<file path="src/rtl/ls169_cascade.sv">
// ls169_cascade: N cascaded 4-bit synchronous presettable up/down counters.
// Define LS169_CASCADE_STAGE_RCO_EN to expose the per-stage ripple carries.
module ls169_cascade #(
    parameter int N_STAGES = 2
) (
    input  logic                  _CLK,
    input  logic                  _RST,
    input  logic                  _LOAD,
    input  logic                  _ENP,
    input  logic                  _ENT,
    input  logic                  _UD,
    input  logic [4*N_STAGES-1:0] _D,
    output logic [4*N_STAGES-1:0] _Q,
`ifdef LS169_CASCADE_STAGE_RCO_EN
    output logic [N_STAGES-1:0]   _RCO_STG,
`endif
    output logic                  _RCO
);

    logic [N_STAGES-1:0] term;
    logic [N_STAGES-1:0] ent_n;
    logic [N_STAGES-1:0] rco_n;
    logic                run;

    // Per-stage terminal detect: all ones when counting up, all zeros down.
    always_comb begin
        term = '0;
        for (int k = 0; k < N_STAGES; k++) begin
            term[k] = (_Q[4*k +: 4] == {4{_UD}});
        end
    end

    // Carry chain, flattened: stage k's ENT is the RCO of stage k-1, which is
    // low only while the external ENT is low and every lower nibble is terminal.
    always_comb begin
        run   = ~_ENT;
        ent_n = '1;
        rco_n = '1;
        for (int k = 0; k < N_STAGES; k++) begin
            ent_n[k] = ~run;
            rco_n[k] = ~(run & term[k]);
            run      = run & term[k];
        end
    end

    assign _RCO = rco_n[N_STAGES-1];

`ifdef LS169_CASCADE_STAGE_RCO_EN
    assign _RCO_STG = rco_n;
`endif

    // Counter state: async reset, then load, then per-stage enabled count.
    always_ff @(posedge _CLK or posedge _RST) begin
        if (_RST) begin
            _Q <= '0;
        end else if (!_LOAD) begin
            _Q <= _D;
        end else if (!_ENP) begin
            for (int k = 0; k < N_STAGES; k++) begin
                if (!ent_n[k]) begin
                    if (_UD) _Q[4*k +: 4] <= _Q[4*k +: 4] + 4'd1;
                    else     _Q[4*k +: 4] <= _Q[4*k +: 4] - 4'd1;
                end
            end
        end
    end

endmodule
</file>
<file path="config.mk">
export PLATFORM = ihp-sg13g2
export DESIGN_NAME = ls169_cascade
export DESIGN_NICKNAME = d
export VERILOG_FILES = /design/src/rtl/ls169_cascade.sv
export SDC_FILE = /design/constraint.sdc
export NUM_CORES = 1
export LEC_CHECK = 0
export BUFFER_PORTS_ARGS = -buffer_cell sg13g2_buf_1
export CORE_AREA = 25 25 88 91
export DETAILED_ROUTE_END_ITERATION = 8
export DIE_AREA = 0 0 113 116
export PLACE_DENSITY = 0.45
export SYNTH_ARGS = -nofsm -noshare
export SYNTH_HDL_FRONTEND = slang
export SYNTH_SLANG_ARGS = --single-unit
export TNS_END_PERCENT = 10
</file>
<file path="constraint.sdc">
create_clock -name _CLK -period 2.9 [get_ports _CLK]
set_clock_uncertainty 0.05 [all_clocks]
set_input_delay 0.435 -clock _CLK [delete_from_list [all_inputs] [get_ports _CLK]]
set_output_delay 0.435 -clock _CLK [all_outputs]
set_load 0.005 [all_outputs]
</file>
### Yosys cells after proc, flatten, opt, wreduce, memory -nomap -nowiden

Index checks and enable logic that the tools add are counted.

* register bits after elaboration: 8
* output and inout port bits: 9
* logic and storage cells: 23
* input port bits: 14

* equal/unequal tests: 5
* add/sub/neg operators: 4
* bitwise operators: 4
* muxes and demuxes: 6
* reductions and logical operators: 2

Operators with widths (count)
* 4-bit two-way mux: 4
* 8-bit two-way mux: 2
* 4-bit by 1-bit adder with 4-bit output (second input constant): 2
* 4-bit equality test: 2
* 4-bit by 1-bit subtractor with 4-bit output (second input constant): 2
* 2-bit inequality test (second input constant): 2
* 2-bit AND reduction: 2
* 1-bit bitwise AND: 2
* 2-bit by 1-bit inequality test with 1-bit output (second input constant): 1
* 1-bit NOT: 2

### Logic depth before layout (Yosys ltp)

Gate-level depths: netlist of run 1.

* word-level depth: 5
* depth in mapped cells: 5

### Least setup slack after synthesis of run 1

No wires, ideal clock.

* path kind: input-to-output
* from: input port _UD
* to: output port _RCO
* data required time: 2.415 ns
* path slack: 1.494 ns
* arrival time: 0.921 ns
* buffers on the path: 1
* stages on the path: 5
* cells stage by stage: buf_4 -> nor4_1 -> nand2_1 -> o21ai_1 -> nand3b_1

* longest elaborated chain between the ends: 4
* elaborated cells on any way between the ends: 5

RTL lines
* start: declaration: RTL line 11 `input logic _UD,`
* 4-bit equality test: RTL line 29 `term[k] = (_Q[4*k +: 4] == {4{_UD}});`
* 1-bit bitwise AND: RTL line 42 `run = run & term[k];`
* 1-bit bitwise AND (*)
* 1-bit NOT (*): RTL line 41 `rco_n[k] = ~(run & term[k]);`
* end: declaration: RTL line 17 `output logic _RCO`

Mark *: on every way between the ends. The rest lies on a longest branch, timed or not.

### Final worst setup path of run 1

Ends and elaborated chain as after synthesis.

==> results.py, run 1 <==
metrics = {
    "outcome": {
        "status": "finished clean",
    },
    "grt": {
        "grt_overflow": 0,
        "antenna_found_initial": 0,
        "grt_max_degree": 9,
        "first_global_vias": 624,
        "globalRouteTotalUtil": 0.0281,
        "grt_pass1_wl_um": 3960,
    },
    "setup_path": {
        "r2r-end": "_Q[7]$_DFFE_PP0P_",
        "rr_worst_depth": 5,
        "cp-start-kind": "primary input",
        "worst-path-max-fanout": 8,
        "endpoint_kind": "output port",
        "r2r_setup_slack_ns": 1.73,
        "cp.required_ns": 2.41,
        "rr_startpoint": "_Q[0]$_DFFE_PP0P_",
        "path_class": "primary input to output port",
        "cp.arrival_ns": 1.24,
    },
    "clock_tree": {
        "clk_latency_ns": 0.16,
        "numCtsBuffers": 3,
        "cts_setup_buffers": 0,
        "root_buffer": "buf_2",
        "cts.sinks": 8,
        "htreeDepth": 1,
        "clk_pin_slew_ns": 0.05,
        "clockBufferDepth": 2,
        "ctsResizeCount": 0,
        "cts_hold_buf": 0,
        "cts_tree": "done",
    },
    "sta": {
        "setup_viol": 0,
        "max_freq_mhz": 579,
        "drv_slew": 0,
        "timing.final.crit_share": 0.596,
        "timing.final.ws_setup_ns": 1.17,
        "fin_crit_ns": 1.73,
        "setup-tns-final_ns": 0,
        "tightest_slew_ns": 0.234,
        "slew_headroom": 0.907,
        "drv_fanout": 0,
        "rsz0062_at_grt": "no",
        "final_hold_viol_count": 0,
    },
    "placement": {
        "placed_area_mm2": 0.00123,
        "place_congestion": 0.502,
        "dp_cells": 98,
        "port_buffers": 22,
        "dpl.hpwl_um": 2120,
        "preCtsSetupSlack_ns": 1.19,
    },
    "worst_hold_path": {
        "hp-class": "flip-flop to flip-flop",
        "min_to": "_Q[3]$_DFFE_PP0P_",
        "hold_path_depth": 2,
        "hp-start": "_Q[3]$_DFFE_PP0P_",
    },
    "synthesis": {
        "synth_warnings": 1,
        "ys_seq_elements": 8,
        "netlist_area_mm2": 0.00110,
        "syn_avg_cell_area_um2": 14.6,
        "yosys-top-cells-area": "dfrbpq_1 36%, a21oi_1 5.8%, or4_1 5.3%, xnor2_1 5.3%, nor2_1 4.6%",
        "synth_top_cell_area_share": 0.357,
        "yosysSeqAreaShare": 0.357,
        "synth_top_cell_by_area": "dfrbpq_1",
        "ys_types": 26,
        "synthCells": 75,
        "syn_nets": 89,
    },
    "floorplan": {
        "die-area_mm2": 0.0131,
        "die_h_um": 116,
        "ios": 23,
        "floorplan.rows": 17,
        "start_util": 0.274,
        "die_w_um": 113,
        "core_mm2": 0.00401,
        "taps": 0,
    },
    "cells_and_area": {
        "reg.largest.list": "_Q: 8 flops",
        "drive_above_1_share": 0.0594,
        "top_register": "_Q",
        "fin_area_mm2": 0.00126,
        "largest_reg_flops": 8,
        "antennaDiodeCount": 0,
        "area_growth_pct": 14.9,
        "nets": 117,
        "fin_cells": 101,
    },
    "power_and_ir_drop": {
        "cellLeakagePower_nw": 172,
        "power.density_mw_per_mm2": 216,
        "peakVddDrop_mv": 1.64,
    },
    "detailed_routing": {
        "drc_errors": 0,
        "vias": 592,
        "routed_wl_um": 2600,
        "routed_via_density": 5.86,
        "detail_route.first_pass.iterations": 4,
        "wl_per_cell_um": 25.7,
        "dr.first_iter.drc_count": 44,
        "ant_nets": 0,
    },
    "job": {
        "maxCapViolCount": 0,
    },
}
-- power by group --
group          switching [mW]  internal (mW)
logic                  0.0277         0.0256
registers              0.0120          0.162
clock network          0.0252         0.0205
-- layout by cell type, fill, tap and decap left out, types with 2 or more instances in the layout --
cell / count
nor3_1: 4
a22oi_1: 2
inv_1: 3
and2_1: 2
buf_2: 3
xnor2_1: 4
nand2_1: 4
o21ai_1: 5
nor2b_1: 3
nor4_1: 2
buf_1: 27
or4_1: 4
nand4_1: 2
xor2_1: 2
a21oi_1: 7
dfrbpq_1: 8
nand3_1: 5
nor2_1: 7
-- cells by family (layout without fill, tap and decap cells) --
logic type                count (synthesis)  in the layout  share of synthesized area
buffers and inverters                     7             33                     0.0694
AOI/OAI and AO/OA                        14             14                      0.119
DFF                                       8              8                      0.357
and+or+nand+nor                          38             38                      0.341
xor gates and xnor gates                  6              6                     0.0793
muxes                                     2              2                     0.0347
-- worst max-delay path, cell delays in order --
cell and delay, ns:
buf_1 0.09, buf_1 0.15, nor4_1 0.22, nand2_1 0.10, o21ai_1 0.06, nand3b_1 0.10, buf_1 0.09
-- cell usage after synthesis --
master / n
or4_1: 4
buf_1: 1
dfrbpq_1: 8
o21ai_1: 5
a21oi_1: 7
nor2_1: 7
inv_1: 3
nand3b_1: 1
mux2_2: 1
a22oi_1: 2
or2_1: 1
buf_4: 2
xnor2_1: 4
and4_2: 1
nor3_1: 4
buf_8: 1
nor2b_1: 3
and2_1: 2
nand3_1: 5
or3_2: 1
and3_1: 1
nand2_1: 4
xor2_1: 2
nand4_1: 2
mux2_1: 1
nor4_1: 2
-- cell type report --
cell class	instances	area (um2)
clock buffers	3	27.2
multi-input cells	60	630
repair buffers	27	196
flip-flops and latches	8	392
inverters	3	16.3
fillers	290	2750
-- per-layer routing --
layer	vias up	track usage	routed length (um)
Metal5	-	0	0
Metal4	0	0	22
Metal3	7	0.0484	1250
Metal2	257	0.0654	1330
Metal1	328	-	-
-- metrics by stage --
stage	total power, mW	hold slack (ns)	utilization
finish	0.273	0.352	0.314
global route	0.291	0.374	0.314
CTS	0.278	0.359	0.314
detailed placement	0.231	0.342	0.308
global placement	0.230	0.337	0.308
floorplan	0.211	0.316	-
-- worst max-delay path by stage --
stage	cells after the start	from	to
after CTS	7	_UD	_RCO
final	7	_UD	_RCO
after floorplan	5	_UD	_RCO
after detailed placement	6	_UD	_RCO
after global placement	6	_UD	_RCO
after global routing	7	_UD	_RCO
No activity file was read; power rests on OpenSTA's default activity.
==> run 2, diff against run 1 <==
--- a/config.mk
+++ b/config.mk
@@ -5,11 +5,12 @@
 export SDC_FILE = /design/constraint.sdc
 export NUM_CORES = 1
 export LEC_CHECK = 0
+export ABC_AREA = 1
 export BUFFER_PORTS_ARGS = -buffer_cell sg13g2_buf_1
 export CORE_AREA = 25 25 88 91
 export DETAILED_ROUTE_END_ITERATION = 8
 export DIE_AREA = 0 0 113 116
-export PLACE_DENSITY = 0.45
+export PLACE_DENSITY = 0.47
 export SYNTH_ARGS = -nofsm -noshare
 export SYNTH_HDL_FRONTEND = slang
 export SYNTH_SLANG_ARGS = --single-unit
==> constraint.sdc (replaced) <==
create_clock -name _CLK -period 1.6 [get_ports _CLK]
set_clock_uncertainty 0.05 [all_clocks]
set_input_delay 0.24 -clock _CLK [delete_from_list [all_inputs] [get_ports _CLK]]
set_output_delay 0.24 -clock _CLK [all_outputs]
set_load 0.005 [all_outputs]
==> run 2 against run 1 <==
Net effect:
- global-route usage up 0.23 points
- total power up 85%
- highest routed layer unchanged
- sequential share of layout area down 1.4 points
- via count up 12%
- critical path depth unchanged
- synthesized cell count up 28%
- critical endpoint unchanged
- flip-flop and latch count unchanged
- synthesized area up 6.8%
==> results.py, run 2 <==
metrics = {
    "setup_path": {
        "slowest_delay_ns": 0.17,
        "crit_buf_inv": 4,
        "crit_path_top_delay_cell": "buf_1",
        "crit_family": "buffers and inverters",
        "worst-path-max-fanout": 6,
        "cpMostUsedCell": "buf_1",
        "crit_path_cell_trace": "buf_1 -> buf_1 -> xnor2_1 -> inv_1 -> nor2_1 -> nand3_1 -> buf_1",
        "crit_start": "_UD",
        "cp-start-kind": "primary input",
        "path_class": "primary input to output port",
        "crit_cells": 7,
        "endpoint_kind": "output port",
        "cp.required_ns": 1.31,
        "rr_worst_depth": 7,
        "r2r_setup_slack_ns": 0.54,
        "r2r-end": "_Q[5]$_DFFE_PP0P_",
        "rr_startpoint": "_Q[2]$_DFFE_PP0P_",
        "cp.arrival_ns": 0.98,
        "crit_end": "_RCO",
    },
    "placement": {
        "port_buffers": 22,
        "place_congestion": 0.487,
        "dpl.hpwl_um": 2260,
        "dp_cells": 118,
    },
    "grt": {
        "grt_overflow": 0,
        "grt_max_degree": 9,
        "first_global_vias": 675,
        "globalRouteTotalUtil": 0.0304,
        "antenna_found_initial": 0,
        "grt_pass1_wl_um": 4260,
    },
    "sta": {
        "rsz0062_at_grt": "no",
        "setup-tns-final_ns": 0,
        "tightest_slew_ns": 0.283,
        "final_hold_viol_count": 0,
        "timing.final.crit_share": 0.794,
        "drv_fanout": 0,
        "drv_slew": 0,
        "fin_crit_ns": 1.27,
        "slew_headroom": 0.887,
        "max_freq_mhz": 787,
        "setup_viol": 0,
    },
    "clock_tree": {
        "cts_tree": "done",
        "root_buffer": "buf_2",
        "clk_pin_slew_ns": 0.05,
        "cts_hold_buf": 0,
        "clockBufferDepth": 2,
        "clk_latency_ns": 0.15,
        "ctsResizeCount": 0,
        "cts_setup_buffers": 0,
        "cts.sinks": 8,
        "htreeDepth": 1,
        "numCtsBuffers": 3,
    },
    "floorplan": {
        "ios": 23,
        "die_w_um": 113,
        "die_h_um": 116,
        "die-area_mm2": 0.0131,
        "core_mm2": 0.00401,
        "taps": 0,
        "start_util": 0.292,
        "floorplan.rows": 17,
    },
    "cells_and_area": {
        "antennaDiodeCount": 0,
        "largest_reg_flops": 8,
        "fin_cells": 121,
        "layout_commonest_cell": "nand2_1",
        "area_growth_pct": 12.7,
        "nets": 137,
        "layout_common_cells": "33 x nand2_1, 24 x buf_1, 15 x nand3_1",
        "reg.largest.list": "_Q: 8 flops",
        "top_register": "_Q",
        "drive_above_1_share": 0.0579,
        "fillers": 291,
    },
    "detailed_routing": {
        "vias": 661,
        "detail_route.first_pass.iterations": 4,
        "dr.first_iter.drc_count": 26,
        "drc_errors": 0,
        "ant_nets": 0,
        "wl_per_cell_um": 22.4,
        "routed_wl_um": 2720,
        "routed_via_density": 5.46,
    },
    "power_and_ir_drop": {
        "cellLeakagePower_nw": 169,
        "power.density_mw_per_mm2": 383,
        "peakVddDrop_mv": 3.08,
    },
    "synthesis": {
        "syn_avg_cell_area_um2": 12.2,
        "yosys-top-cells-area": "dfrbpq_1 33%, nand2_1 20%, nand3_1 12%, xnor2_1 8.7%, inv_1 4.6%",
        "synth_top_flop_cell": "dfrbpq_1",
        "yosysSeqAreaShare": 0.334,
        "syn_nets": 110,
        "synth_top_cell_area_share": 0.334,
        "synthCells": 96,
        "synth_warnings": 1,
        "ys_types": 17,
        "synthMostInstantiatedCell": "nand2_1",
        "synth_top_cell_by_area": "dfrbpq_1",
        "ys_seq_elements": 8,
        "netlist_area_mm2": 0.00117,
        "netlist_top_cells_count": "33 x nand2_1, 15 x nand3_1, 10 x inv_1",
    },
    "outcome": {
        "status": "finished clean",
    },
    "job": {
        "maxCapViolCount": 0,
    },
    "worst_hold_path": {
        "hp-class": "primary input to flip-flop",
        "hold_path_depth": 3,
    },
}
[run 2: cell types whose count changed in the layout (fill, tap and decap cells not counted), sizes merged, moves of 4 or more]
cell	previous run	this run
nand2b	0	4
nand2	4	34
inv	3	11
nand3	5	15
a21oi	7	1
or4	4	0
[run 2: tightest hold or removal path: cells and delay by family]
kind	cells	cell delay, ns
and+or+nand+nor	2	0.11
buffers and inverters	1	0.05
[run 2: power by group]
| group | internal [mW] | total (mW) | switching (mW) |
|---|---|---|---|
| Clock | 0.0371 | 0.0803 | 0.0431 |
| Sequential | 0.293 | 0.310 | 0.0168 |
| Combinational | 0.0509 | 0.116 | 0.0655 |
| Total | 0.381 | 0.506 | 0.125 |
[run 2: cell type report]
class                           count  area [um2]  share of cell area
Multi-Input combinational cell     75         666               0.504
Sequential cell                     8         392               0.297
Timing Repair Buffer               24         174               0.132
Inverter                           11        61.7              0.0467
Clock buffer                        3        27.2              0.0206
[run 2: kinds of logic after synthesis]
kind of cell | Yosys count | share of synthesized area
AND/OR/NAND/NOR | 62 | 0.430
flip-flops | 8 | 0.334
buffers and inverters | 13 | 0.0975
AO/OA/AOI/OAI | 6 | 0.0510
XOR/XNOR | 7 | 0.0867
[run 2: routing by layer]
| layer | wire, um | part of all wire | global-route usage |
|---|---|---|---|
| Metal2 | 1410 | 0.52 | 0.0742 |
| Metal3 | 1280 | 0.47 | 0.0496 |
| Metal4 | 19 | 0.0070 | 0 |
| Metal5 | 0 | 0 | 0 |
[run 2: stage by stage]
stage / utilization / instance area [um2] / setup slack, ns / hold slack, ns / power (mW)
5_1_grt: 0.329 / 1320 / 0.247 / 0.228 / 0.537
2_1_floorplan: - / 1170 / 0.595 / 0.275 / 0.395
3_3_place_gp: 0.323 / 1290 / 0.301 / 0.299 / 0.433
3_5_place_dp: 0.323 / 1290 / 0.322 / 0.295 / 0.431
6_report: 0.329 / 1320 / 0.330 / 0.228 / 0.506
4_1_cts: 0.329 / 1320 / 0.325 / 0.223 / 0.512
[run 2: how the worst min path moves through the flow]
stage	slack, ns	from	end
finish	0.23	_D[4]	_Q[4]$_DFFE_PP0P_
floorplan	0.27	_Q[6]$_DFFE_PP0P_	_Q[6]$_DFFE_PP0P_
global route	0.23	_D[4]	_Q[4]$_DFFE_PP0P_
global placement	0.30	_Q[6]$_DFFE_PP0P_	_Q[6]$_DFFE_PP0P_
detailed placement	0.29	_Q[6]$_DFFE_PP0P_	_Q[6]$_DFFE_PP0P_
CTS	0.22	_D[4]	_Q[4]$_DFFE_PP0P_
==> run 3, diff against run 2 <==
--- a/config.mk
+++ b/config.mk
@@ -10,7 +10,7 @@
 export CORE_AREA = 25 25 88 91
 export DETAILED_ROUTE_END_ITERATION = 8
 export DIE_AREA = 0 0 113 116
-export PLACE_DENSITY = 0.47
+export PLACE_DENSITY = 0.49
 export SYNTH_ARGS = -nofsm -noshare
 export SYNTH_HDL_FRONTEND = slang
 export SYNTH_SLANG_ARGS = --single-unit
==> constraint.sdc (replaced) <==
create_clock -name _CLK -period 1.05 [get_ports _CLK]
set_clock_uncertainty 0.05 [all_clocks]
set_input_delay 0.1575 -clock _CLK [delete_from_list [all_inputs] [get_ports _CLK]]
set_output_delay 0.1575 -clock _CLK [all_outputs]
set_load 0.005 [all_outputs]
==> run 3 against run 2 <==
Net effect:
- the flow now finishes with violations (setup timing)
- global-route usage grew 0.078 points
- register-to-register slack worse by 0.52 ns
- critical path depth did not move
- routed wire length grew 3.8%
- first-iteration DRC count is 77% higher
- critical path type unchanged
- largest power group unchanged
- highest routed layer unchanged
==> results.py, run 3 (synthesized netlist as in run 2, its figures left out) <==
metrics = {
    "sta": {
        "timing.final.crit_share": 1.00,
        "fin_crit_ns": 1.05,
        "setup-tns-final_ns": -0.00144,
        "max_freq_mhz": 951,
        "rsz0062_at_grt": "yes",
        "timing.final.ws_setup_ns": -0.00144,
        "final_hold_viol_count": 0,
        "setup_viol": 1,
        "drv_fanout": 0,
        "drv_slew": 0,
        "fin_hold_ws_ns": 0.142,
        "slew_headroom": 0.887,
        "tightest_slew_ns": 0.284,
    },
    "job": {
        "maxCapViolCount": 0,
    },
    "grt": {
        "grt_max_degree": 9,
        "antenna_found_initial": 0,
        "grt_pass1_wl_um": 4490,
        "grt_overflow": 0,
        "first_global_vias": 757,
        "globalRouteTotalUtil": 0.0312,
    },
    "cells_and_area": {
        "antennaDiodeCount": 0,
        "layout_common_cells": "44 x buf_1, 33 x nand2_1, 15 x nand3_1",
        "fin_area_mm2": 0.00150,
        "largest_reg_flops": 8,
        "top_register": "_Q",
        "nets": 159,
        "reg.largest.list": "_Q: 8 flops",
        "drive_above_1_share": 0.0979,
        "fin_cells": 143,
        "final_util": 0.375,
        "area_growth_pct": 28.3,
        "layout_commonest_cell": "buf_1",
    },
    "setup_path": {
        "path_class": "primary input to output port",
        "rr_startpoint": "_Q[1]$_DFFE_PP0P_",
        "r2r_setup_slack_ns": 0.02,
        "r2r-end": "_Q[4]$_DFFE_PP0P_",
        "cp-start-kind": "primary input",
        "cp.arrival_ns": 0.84,
        "cp.required_ns": 0.84,
        "worst-path-max-fanout": 6,
        "endpoint_kind": "output port",
        "rr_worst_depth": 9,
    },
    "clock_tree": {
        "htreeDepth": 1,
        "cts_tree": "done",
        "cts.sinks": 8,
        "numCtsBuffers": 3,
        "root_buffer": "buf_2",
        "clk_pin_slew_ns": 0.05,
        "clockBufferDepth": 2,
        "clk_latency_ns": 0.15,
    },
    "placement": {
        "dp_cells": 138,
        "preCtsSetupSlack_ns": -0.104,
        "place_congestion": 0.494,
        "dpl.hpwl_um": 2420,
        "port_buffers": 22,
        "placed_area_mm2": 0.00144,
    },
    "worst_hold_path": {
        "min_to": "_Q[4]$_DFFE_PP0P_",
        "hold_path_depth": 3,
        "hp-start": "_D[4]",
        "hp-class": "primary input to flip-flop",
    },
    "detailed_routing": {
        "routed_wl_um": 2820,
        "wl_per_cell_um": 19.7,
        "dr.first_iter.drc_count": 46,
        "detail_route.first_pass.iterations": 4,
        "vias": 708,
        "ant_nets": 0,
        "routed_via_density": 4.95,
        "drc_errors": 0,
    },
    "floorplan": {
        "start_util": 0.292,
        "taps": 0,
        "die-area_mm2": 0.0131,
        "core_mm2": 0.00401,
        "ios": 23,
        "die_w_um": 113,
        "die_h_um": 116,
        "floorplan.rows": 17,
    },
    "power_and_ir_drop": {
        "peakVddDrop_mv": 5.86,
        "p_switching_mw": 0.207,
        "cellLeakagePower_nw": 155,
        "power_frac_clock": 0.154,
        "pwr-share-comb": 0.269,
        "swShare": 0.253,
        "power_frac_seq": 0.576,
        "power_mw": 0.816,
        "p_int_mw": 0.609,
        "power.density_mw_per_mm2": 543,
    },
    "outcome": {
        "violations": "setup timing",
        "status": "complete, but fails checks",
    },
}
## run 3: cell types whose count changed in the layout (fill, tap and decap cells not counted), sizes merged
cell,change
buf,+22
## run 3: power by group through the flow
| stage | Clock, mW | Combinational (mW) | Sequential (mW) |
|---|---|---|---|
| CTS | 0.131 | 0.224 | 0.469 |
| global placement | 0 | 0.213 | 0.473 |
| global route | 0.144 | 0.253 | 0.473 |
| detailed placement | 0 | 0.215 | 0.473 |
| finish | 0.126 | 0.220 | 0.470 |
| floorplan | 0 | 0.129 | 0.472 |
## run 3: worst max-delay path by stage
stage / start / endpoint / slack (ns)
floorplan: _UD / _Q[7]$_DFFE_PP0P_ / 0.13
global placement: _UD / _Q[7]$_DFFE_PP0P_ / -0.07
detailed placement: _UD / _Q[7]$_DFFE_PP0P_ / -0.10
CTS: _Q[3]$_DFFE_PP0P_ / _RCO / -0.01
global route: _Q[3]$_DFFE_PP0P_ / _RCO / -0.10
finish: _UD / _RCO / -0.001
## run 3: final cells by class
type	instances	area (um2)
fillers	301	2510
multi-input cells	75	680
flip-flops and latches	8	397
repair buffers	46	337
inverters	11	61.7
clock buffers	3	27.2
## run 3: timing repair
| action | CTS | global route |
|---|---|---|
| gates resized for setup | 6 | 1 |
| pin swaps | 5 | 2 |
| setup endpoints to repair | 1 | 5 |
| hold buffers | 0 | 0 |
| setup buffers | 5 | 0 |
## run 3: worst max-delay path, stage by stage
cell and delay [ns]:
buf_1 0.13, buf_2 0.15, xnor2_1 0.11, inv_1 0.06, nor2_1 0.06, nand3_1 0.08
buf_2 0.09
## run 3: routing by layer
metal   GRT usage  vias up  wire length, um
Metal3     0.0473       10             1170
Metal4          0        0               47
Metal5          0        -                0
Metal1          -      408                -
Metal2     0.0805      290             1610
